==> config.mk <==
export PLATFORM = ihp-sg13g2
export DESIGN_NAME = alu_issue_queue
export DESIGN_NICKNAME = d
export VERILOG_FILES = /design/src/rtl/alu_iq_pkg.sv /design/src/rtl/rs_entry_slot.sv /design/src/rtl/alu_issue_queue.sv
export SDC_FILE = /design/constraint.sdc
export NUM_CORES = 1
export LEC_CHECK = 0
export BUFFER_PORTS_ARGS = -buffer_cell sg13g2_buf_2
export CELL_PAD_IN_SITES_DETAIL_PLACEMENT = 0
export CELL_PAD_IN_SITES_GLOBAL_PLACEMENT = 1
export CORE_ASPECT_RATIO = 1.4
export CORE_UTILIZATION = 33
export DETAILED_ROUTE_END_ITERATION = 10
export PLACE_DENSITY_LB_ADDON = 0.08
export SYNTH_ARGS = -nofsm -noshare
export SYNTH_HDL_FRONTEND = slang
export SYNTH_SLANG_ARGS = --single-unit
==> constraint.sdc <==
create_clock -name clk -period 2.2 [get_ports clk]
set_input_delay 0 -clock clk [delete_from_list [all_inputs] [get_ports clk]]
set_output_delay 0 -clock clk [all_outputs]
set_load 0.01 [all_outputs]
==> src/rtl/alu_iq_pkg.sv <==
// alu_iq_pkg: default widths, reference entry layout and width helpers
// shared by the ALU issue queue and its slots.
package alu_iq_pkg;

    localparam int DEF_DEPTH  = 4;
    localparam int DEF_DATA_W = 32;
    localparam int DEF_TAG_W  = 6;
    localparam int DEF_FUNC_W = 6;

    typedef struct packed {
        logic                  valid;
        logic [DEF_DATA_W-1:0] op1_data;
        logic [DEF_TAG_W-1:0]  op1_tag;
        logic                  op1_vld;
        logic [DEF_DATA_W-1:0] op2_data;
        logic [DEF_TAG_W-1:0]  op2_tag;
        logic                  op2_vld;
        logic [DEF_TAG_W-1:0]  rd_tag;
        logic                  rd_vld;
        logic [DEF_FUNC_W-1:0] func;
    } rs_entry_t;

    // Packed entry width for arbitrary field widths, same field order as rs_entry_t.
    function automatic int ent_w(int data_w, int tag_w, int func_w);
        return 2 * (data_w + tag_w + 1) + tag_w + func_w + 2;
    endfunction

    function automatic int iss_w(int data_w, int tag_w, int func_w);
        return 2 * data_w + tag_w + func_w + 1;
    endfunction

endpackage

==> src/rtl/rs_entry_slot.sv <==
// rs_entry_slot: one reservation-station slot; picks hold/shift/dispatch/clear
// and captures missing operands from the CDB on the chosen candidate.
module rs_entry_slot
    import alu_iq_pkg::*;
#(
    parameter int  DATA_W = DEF_DATA_W,
    parameter int  TAG_W  = DEF_TAG_W,
    parameter int  FUNC_W = DEF_FUNC_W,
    localparam int EW     = ent_w(DATA_W, TAG_W, FUNC_W),
    localparam int IW     = iss_w(DATA_W, TAG_W, FUNC_W)
) (
    input  logic              clk,
    input  logic              rst,
    input  logic              flush,
    input  logic              take_above,
    input  logic              take_disp,
    input  logic [EW-1:0]     above_i,
    input  logic [EW-1:0]     disp_i,
    input  logic              cdb_valid,
    input  logic [TAG_W-1:0]  cdb_tag,
    input  logic [DATA_W-1:0] cdb_data,
    output logic [EW-1:0]     ent_o,
    output logic [IW-1:0]     iss_o,
    output logic              rdy_o
);

    typedef struct packed {
        logic              valid;
        logic [DATA_W-1:0] op1_data;
        logic [TAG_W-1:0]  op1_tag;
        logic              op1_vld;
        logic [DATA_W-1:0] op2_data;
        logic [TAG_W-1:0]  op2_tag;
        logic              op2_vld;
        logic [TAG_W-1:0]  rd_tag;
        logic              rd_vld;
        logic [FUNC_W-1:0] func;
    } slot_t;

    slot_t ent_q, ent_d, cand;

    // Wakeup is applied to whatever lands here, so shifted and newly dispatched entries also capture.
    always_comb begin
        cand  = take_disp ? slot_t'(disp_i) : take_above ? slot_t'(above_i) : ent_q;
        ent_d = cand;
        if (cand.valid && !cand.op1_vld && cdb_valid && cand.op1_tag == cdb_tag) begin
            ent_d.op1_data = cdb_data;
            ent_d.op1_vld  = 1'b1;
        end
        if (cand.valid && !cand.op2_vld && cdb_valid && cand.op2_tag == cdb_tag) begin
            ent_d.op2_data = cdb_data;
            ent_d.op2_vld  = 1'b1;
        end
        if (flush) ent_d = '0;
    end

    always_ff @(posedge clk or negedge rst)
        if (!rst) ent_q <= '0;
        else      ent_q <= ent_d;

    assign ent_o = ent_q;
    assign iss_o = {ent_q.op1_data, ent_q.op2_data, ent_q.rd_tag, ent_q.rd_vld, ent_q.func};
    assign rdy_o = ent_q.valid & ent_q.op1_vld & ent_q.op2_vld;

endmodule

==> src/rtl/alu_issue_queue.sv <==
// alu_issue_queue: collapsing, age-ordered ALU reservation station with CDB
// wakeup and oldest-ready select over a valid/ready issue port.
module alu_issue_queue
    import alu_iq_pkg::*;
#(
    parameter int DEPTH  = DEF_DEPTH,
    parameter int DATA_W = DEF_DATA_W,
    parameter int TAG_W  = DEF_TAG_W,
    parameter int FUNC_W = DEF_FUNC_W,
    parameter int CNT_W  = $clog2(DEPTH + 1)
) (
    input  logic              clk,
    input  logic              rst,
    input  logic              flush,
    input  logic              disp_valid,
    output logic              disp_ready,
    input  logic [DATA_W-1:0] disp_op1_data,
    input  logic [DATA_W-1:0] disp_op2_data,
    input  logic [TAG_W-1:0]  disp_op1_tag,
    input  logic [TAG_W-1:0]  disp_op2_tag,
    input  logic              disp_op1_vld,
    input  logic              disp_op2_vld,
    input  logic [TAG_W-1:0]  disp_rd_tag,
    input  logic              disp_rd_tag_vld,
    input  logic [FUNC_W-1:0] disp_func,
    input  logic              cdb_valid,
    input  logic [TAG_W-1:0]  cdb_tag,
    input  logic [DATA_W-1:0] cdb_data,
    output logic              issue_valid,
    input  logic              issue_ready,
    output logic [DATA_W-1:0] issue_op1,
    output logic [DATA_W-1:0] issue_op2,
    output logic [TAG_W-1:0]  issue_rd_tag,
    output logic              issue_rd_tag_vld,
    output logic [FUNC_W-1:0] issue_func,
    output logic [CNT_W-1:0]  count
);

    localparam int EW = ent_w(DATA_W, TAG_W, FUNC_W);
    localparam int IW = iss_w(DATA_W, TAG_W, FUNC_W);
    localparam int SW = $clog2(DEPTH);

    logic [EW-1:0]    ent_v [DEPTH+1];
    logic [IW-1:0]    iss_v [DEPTH];
    logic [DEPTH-1:0] rdy;
    logic [SW-1:0]    sel;
    logic [CNT_W-1:0] count_q, count_d, wr_idx;
    logic [EW-1:0]    disp_e;
    logic             fire, acc;

    assign ent_v[DEPTH] = '0;
    assign disp_e       = {1'b1, disp_op1_data, disp_op1_tag, disp_op1_vld,
                           disp_op2_data, disp_op2_tag, disp_op2_vld,
                           disp_rd_tag, disp_rd_tag_vld, disp_func};
    assign disp_ready   = count_q != CNT_W'(DEPTH);
    assign acc          = disp_valid & disp_ready;
    assign issue_valid  = |rdy;
    assign fire         = issue_valid & issue_ready;
    assign wr_idx       = count_q - CNT_W'(fire);
    assign count        = count_q;
    assign {issue_op1, issue_op2, issue_rd_tag, issue_rd_tag_vld, issue_func} = iss_v[sel];

    always_comb begin
        sel = '0;
        for (int i = DEPTH - 1; i >= 0; i--)
            if (rdy[i]) sel = SW'(i);
    end

    always_comb begin
        count_d = flush ? '0 : count_q + CNT_W'(acc) - CNT_W'(fire);
    end

    always_ff @(posedge clk or negedge rst)
        if (!rst) count_q <= '0;
        else      count_q <= count_d;

    // Slots at and above the issued one pull from their upper neighbour; the top slot pulls in zeros.
    for (genvar g = 0; g < DEPTH; g++) begin : g_slot
        rs_entry_slot #(
            .DATA_W (DATA_W),
            .TAG_W  (TAG_W),
            .FUNC_W (FUNC_W)
        ) u_slot (
            .clk        (clk),
            .rst        (rst),
            .flush      (flush),
            .take_above (fire && SW'(g) >= sel),
            .take_disp  (acc && CNT_W'(g) == wr_idx),
            .above_i    (ent_v[g+1]),
            .disp_i     (disp_e),
            .cdb_valid  (cdb_valid),
            .cdb_tag    (cdb_tag),
            .cdb_data   (cdb_data),
            .ent_o      (ent_v[g]),
            .iss_o      (iss_v[g]),
            .rdy_o      (rdy[g])
        );
    end

endmodule

==> flow_metrics.py, run 1 <==
metrics = {
    "detailed_routing": {
        "wl_metal4_mm": 4.73,
        "route.top_layer_used": "Metal5",
        "ant_nets": 0,
        "wl_metal2_mm": 76.6,
        "vias": 23000,
        "viasPerCell": 6.85,
        "dr.pass1.iters": 5,
        "dr_wl_metal3_mm": 63.3,
        "drt_iter0_markers": 1287,
        "routedWlPerCell_um": 43.1,
        "drc": 0,
        "wl_mm": 145,
    },
    "placed_design": {
        "gp_congestion": 0.516,
        "dp_cells": 3174,
        "hpwl_mm": 113,
        "port_buffers": 216,
    },
    "setup_path": {
        "critical-path-max-stage-delay_ns": 0.21,
        "critPathKind": "flop to flop",
        "rrSetupSlack_ns": 0.02,
        "critPathSlowestCell": "and4_1",
        "worst-path-max-fanout": 8,
        "rr_worst_depth": 14,
        "critPathRequiredTime_ns": 2.37,
        "critPathBufInv": 6,
        "worstPathCellList": "nand3_1, and4_1, buf_8, mux2_1, buf_8, a221oi_1, xnor2_1, nor3_1, buf_2, nand4_1, buf_4, buf_8, buf_16, mux2_1",
        "crit_path_start_kind": "flop",
        "cp-end-kind": "flop",
        "crit_top_cell": "buf_8",
        "crit_family": "buffers and inverters",
        "r2r-start": "g_slot[1].u_slot.ent_o[13]",
        "r2r_end": "g_slot[0].u_slot.ent_o[45]",
        "worstPathArrival_ns": 2.35,
    },
    "floorplanning": {
        "die_y_um": 477,
        "die_w_um": 351,
        "row_count": 116,
        "die_area_sq_mm": 0.167,
        "io_pins": 217,
        "start_util_pct": 33.3,
        "taps": 0,
        "core_sq_mm": 0.138,
    },
    "grt": {
        "grt.total_usage_pct": 11.0,
        "grt_pass1_wl_mm": 207,
        "grt_max_degree": 9,
        "grt-ovfl-total": 0,
        "antenna_found_initial": 0,
        "grt_pass1_vias": 24000,
    },
    "layout": {
        "stdcell_count": 3362,
        "synthToLayoutAreaGrowth_pct": 18.9,
        "fillers": 8747,
        "drive_gt1_share_pct": 14.9,
        "final_nets": 3497,
        "seqCellArea_sq_mm": 0.0182,
        "antennaDiodeCount": 0,
        "multi_input_area_sq_mm": 0.0245,
    },
    "synth": {
        "syn_nets": 2870,
        "syn_area_per_cell_sq_um": 16.8,
        "ys_types": 38,
        "ys_seq_area_share_pct": 39.4,
        "synthCells": 2735,
        "yosysTopAreaCellShare_pct": 39.4,
        "yosys_warnings": 1,
        "syn_area_sq_mm": 0.0461,
        "synth_ff_type": "dfrbpq_1",
        "yosys.area.top_type": "dfrbpq_1",
        "ys_ff_latch": 371,
        "ys_top_cells_by_area": "dfrbpq_1, mux2_1, nor2_1",
    },
    "clock_tree": {
        "cts_max_level": 3,
        "cts_tree": "done",
        "clkLatencyLatePin_ns": 0.30,
        "cts_root_buffer": "buf_16",
        "clk_pin_slew_ns": 0.03,
        "clock_path_buffers": 3,
        "cts_sinks": 371,
        "cts_made_buffers": 56,
    },
    "outcome": {
        "status": "finished, final reports clean",
    },
    "worst_hold_path": {
        "hold_path.class": "primary input to asynchronous set/reset pin",
    },
    "sta": {
        "finalCritPeriodShare_pct": 98.9,
        "finalMaxSlewViolations": 0,
        "relSlewSlack_pct": 76.6,
        "rsz0062_at_grt": "yes",
        "drv_fanout": 0,
        "finClkSkew_ns": 0.0105,
        "tightest_slew_ns": 0.587,
        "finalSetupViolCount": 0,
        "period_needed_ns": 2.18,
        "fmax_mhz": 460,
        "fin_tns_setup_ns": 0,
        "finalHoldViolations": 0,
    },
    "run": {
        "drv_cap": 0,
    },
    "pwr": {
        "powerDensity_mw_per_mm2": 337,
        "total_power_w": 0.0185,
        "p_leak_nw": 5520,
        "ir_worst_vdd_mv": 4.76,
    },
}
cells in the mapped netlist, types with 7 or more instances:
master / n
a21o_1: 8
a21oi_1: 114
a221oi_1: 102
a22oi_1: 10
and2_1: 83
and4_1: 7
buf_1: 209
buf_2: 51
buf_4: 40
buf_8: 23
dfrbpq_1: 371
inv_1: 26
mux2_1: 454
mux4_1: 77
nand2_1: 191
nand3_1: 15
nand4_1: 18
nor2_1: 462
nor2b_1: 73
nor3_1: 256
nor4_1: 20
o21ai_1: 43
or4_1: 9
xnor2_1: 28
xor2_1: 12
metal layers:
layer   global-route usage, %  vias up
Metal1                      -    11200
Metal2                   27.1    11200
Metal3                   17.4      546
Metal4                  0.307        4
Metal5                 0.0329        -
worst reg2reg max path: stages, from the launching register on:
cell and delay [ns]:
dfrbpq_2 0.20, nand3_1 0.06, and4_1 0.21, buf_8 0.12, mux2_1 0.18, buf_8 0.09, a221oi_1 0.19, xnor2_1 0.10
nor3_1 0.12, buf_2 0.14, nand4_1 0.18, buf_4 0.15, buf_8 0.10, buf_16 0.09, mux2_1 0.13
through the flow:
stage                     setup WS [ns]  area, sq um  utilization (%)  hold slack (ns)
after global routing            -0.0682        54800             39.6           0.0148
after detailed placement        -0.0549        49900             36.1            0.206
after floorplan                   0.270        46100                -           0.0970
after CTS                       0.00522        54000             39.0          0.00695
final                            0.0242        54800             39.6           0.0458
after global placement          -0.0614        49900             36.1            0.200
timing repair:
action / in CTS / in global routing
hold endpoints to repair: 257 / 0
resized for setup: 5 / 84
endpoints found under the setup margin: 88 / 280
pin swaps: 5 / 35
setup buffers: 8 / 43
hold buffers: 81 / 0
cell type report:
class / count / area share [%]
multi-input combinational: 2009 / 44.7
sequential: 371 / 33.2
timing repair buffer: 896 / 17.0
inverter: 28 / 0.305
clock buffer: 58 / 4.80
how the worst max path moves through the flow:
stage / startpoint / end / cells past startpoint
2_1_floorplan: g_slot[2].u_slot.ent_o[91] / g_slot[1].u_slot.ent_o[22] / 15
6_report: g_slot[1].u_slot.ent_o[13] / g_slot[0].u_slot.ent_o[45] / 14
3_3_place_gp: g_slot[0].u_slot.ent_o[91] / g_slot[0].u_slot.ent_o[43] / 14
5_1_grt: g_slot[2].u_slot.ent_o[52] / g_slot[0].u_slot.ent_o[45] / 14
4_1_cts: g_slot[2].u_slot.ent_o[91] / g_slot[2].u_slot.ent_o[23] / 14
3_5_place_dp: count[1] / g_slot[1].u_slot.ent_o[73] / 13
logic make-up (layout without fill, tap and decap cells):
group	after synthesis	in the layout	share of synthesized area, %
muxes	531	531	24.2
buffers and inverters	355	982	7.49
and+or+nand+nor	1159	1159	20.7
AOI/OAI and AO/OA	279	279	6.82
xor gates and xnor gates	40	40	1.26
DFF	371	371	39.4
power by group:
part,internal [W],switching (W),total (W)
Combinational,0.00117,0.00135,0.00252
Clock,0.00384,0.00223,0.00607
Sequential,0.00969,0.000183,0.00987
state kept, by name (all words and copies together) (netlist names):
| register | flops |
|---|---|
| g_slot.u_slot.ent_o | 368 |
| count | 3 |
placed cells by master, fill, tap and decap left out, drive strengths merged, types with 18 or more instances in the layout:
cell,count
nand2,193
mux2,454
mux4,77
xnor2,28
nor2,464
and2,83
nor3,257
inv,28
nor2b,73
nand4,18
o21ai,43
dfrbpq,371
a21oi,116
dlygate4sd3,81
a221oi,102
nor4,21
buf,873
Power figures use the tool's default switching activity.
==> run 2, diff against run 1 <==
Settings changed: CORE_MARGIN from default to 20.
==> flow_metrics.py, run 2 (synthesis gave the netlist of run 1 again) <==
metrics = {
    "outcome": {
        "status": "finished with violations",
        "violations": "setup timing",
    },
    "clock_tree": {
        "clk_pin_slew_ns": 0.03,
        "cts_root_buffer": "buf_16",
        "clock_path_buffers": 3,
        "clkLatencyLatePin_ns": 0.30,
        "cts_made_buffers": 56,
        "cts_sinks": 371,
        "cts_tree": "done",
        "cts_max_level": 3,
    },
    "sta": {
        "drv_fanout": 0,
        "fmax_mhz": 454,
        "relSlewSlack_pct": 73.4,
        "finalMaxSlewViolations": 0,
        "period_needed_ns": 2.20,
        "finalHoldViolations": 0,
        "finalSetupViolCount": 3,
        "tightest_slew_ns": 0.667,
        "finalCritPeriodShare_pct": 100,
        "finClkSkew_ns": 0.0124,
        "rsz0062_at_grt": "yes",
        "layout_setup_ws_ns": -0.00461,
    },
    "floorplanning": {
        "die_w_um": 356,
        "io_pins": 217,
        "die_y_um": 482,
        "core_sq_mm": 0.138,
        "taps": 0,
        "row_count": 116,
        "die_area_sq_mm": 0.172,
        "start_util_pct": 33.3,
    },
    "pwr": {
        "netSwitchingFraction_pct": 20.6,
        "ir_worst_vdd_mv": 11.5,
        "p_sw_w": 0.00381,
        "total_power_w": 0.0185,
        "p_leak_nw": 5500,
        "p_seq_share_pct": 53.2,
        "pwr-share-comb_pct": 14.1,
        "powerDensity_mw_per_mm2": 333,
        "clkPwrFrac_pct": 32.8,
        "internal_power_w": 0.0147,
    },
    "detailed_routing": {
        "wl_metal2_mm": 78.3,
        "wl_mm": 148,
        "ant_nets": 0,
        "wl_metal4_mm": 5.33,
        "drc": 0,
        "routedWlPerCell_um": 43.3,
        "dr.pass1.iters": 5,
        "viasPerCell": 6.90,
        "dr_wl_metal3_mm": 64.2,
        "vias": 23600,
        "drt_iter0_markers": 1425,
    },
    "setup_path": {
        "worstPathArrival_ns": 2.38,
        "critPathRequiredTime_ns": 2.37,
        "worst-path-max-fanout": 6,
        "crit_family": "buffers and inverters",
        "critical-path-max-stage-delay_ns": 0.18,
        "critPathSlowestCell": "dfrbpq_1",
        "critPathBufInv": 17,
        "crit_top_cell": "buf_1",
        "worstPathCellList": "buf_2, nand4_1, buf_2, buf_8, buf_16, mux2_1, nor2_2, a221oi_1, buf_2, buf_1, buf_1, buf_1, buf_1, buf_1, buf_1, buf_1, buf_1, buf_1, buf_1, buf_1, buf_1, nor2b_1",
        "critPathKind": "flop to flop",
        "crit_path_start_kind": "flop",
        "cp-end-kind": "flop",
    },
    "grt": {
        "antenna_found_initial": 0,
        "grt-ovfl-total": 0,
        "grt.total_usage_pct": 10.9,
        "grt_max_degree": 9,
        "grt_pass1_vias": 24100,
        "grt_pass1_wl_mm": 209,
    },
    "layout": {
        "synthToLayoutAreaGrowth_pct": 20.9,
        "final_area_sq_mm": 0.0557,
        "stdcell_count": 3416,
        "drive_gt1_share_pct": 14.7,
        "antennaDiodeCount": 0,
        "largest_reg_flops": 368,
        "layout_commonest_cell": "nor2_1",
        "final_nets": 3551,
        "final_cell_mix": "nor2_1, mux2_1, buf_1",
    },
    "placed_design": {
        "hpwl_mm": 114,
        "port_buffers": 216,
        "dp_cells": 3209,
        "placed_area_sq_mm": 0.0502,
        "gp_congestion": 0.520,
    },
    "worst_hold_path": {
        "hold_path.class": "primary input to flop",
    },
    "run": {
        "drv_cap": 0,
    },
}
[run 2: cell count changes in the layout (fill, tap and decap cells not counted), moves of 2 or more]
cell      previous run  this run
buf_1              403       451
dfrbpq_2             9         0
buf_4               30        27
dfrbpq_1           362       371
buf_16              71        85
nor3_1             255       253
nor2_1             460       458
buf_2              322       318
nor3_2               2         4
nor2_2               4         6
[run 2: final timing paths]
check                                            from                          to  depth (start not counted)  slack, ns
hold / removal                      disp_op2_data[31]  g_slot[0].u_slot.ent_o[51]                          4       0.05
hold reg to reg             g_slot[3].u_slot.ent_o[2]   g_slot[3].u_slot.ent_o[2]                          2       0.31
setup / recovery           g_slot[0].u_slot.ent_o[91]  g_slot[0].u_slot.ent_o[53]                         22     -0.005
setup reg to reg           g_slot[0].u_slot.ent_o[91]  g_slot[0].u_slot.ent_o[53]                         22     -0.005
min in group asynchronous                         rst  g_slot[2].u_slot.ent_o[61]                          2       0.15
max in group asynchronous                         rst  g_slot[3].u_slot.ent_o[78]                          4       1.40
[run 2: worst min-delay path: stages]
cell	delay (ns)
buf_2	0.09
nor2_1	0.07
nor3_1	0.05
mux2_1	0.10
[run 2: what timing repair did]
item / in CTS / in global routing
gates resized for setup: 28 / 95
hold endpoints to repair: 265 / 0
endpoints found under the setup margin: 210 / 281
pin swaps: 18 / 35
setup buffers: 27 / 42
hold buffers: 81 / 0
[run 2: metal layers]
layer	up-vias	track usage, %	share of wire [%]
Metal5	-	0	0.0054
Metal4	4	0.396	3.6
Metal3	673	16.9	43
Metal2	11500	27.5	53
Metal1	11400	-	-
[run 2: layout make-up]
| cell class | instances | area (sq um) |
|---|---|---|
| clock buffers | 58 | 2630 |
| fillers | 8632 | 82600 |
| flip-flops and latches | 371 | 18200 |
| inverters | 28 | 169 |
| repair buffers | 950 | 10200 |
| multi-input cells | 2009 | 24500 |
[run 2: stage by stage]
stage | hold WS (ns) | worst slack (ns) | setup TNS, ns | utilization [%]
after global routing | 0.00809 | -0.140 | -17.26 | 40.3
after CTS | 0.000869 | 0.00250 | 0 | 39.4
after floorplan | 0.0970 | 0.270 | 0 | -
final | 0.0550 | -0.00461 | -0.00754 | 40.3
after detailed placement | 0.201 | -0.191 | -20.64 | 36.3
after global placement | 0.195 | -0.120 | -10.75 | 36.3
[run 2: power by group through the flow]
stage          Clock (W)  Combinational (W)  Sequential (W)
6_report         0.00607            0.00261         0.00986
5_1_grt          0.00636            0.00286         0.00988
4_1_cts          0.00610            0.00257         0.00986
3_5_place_dp           0            0.00244         0.00993
3_3_place_gp           0            0.00244         0.00992
2_1_floorplan          0            0.00140         0.00987
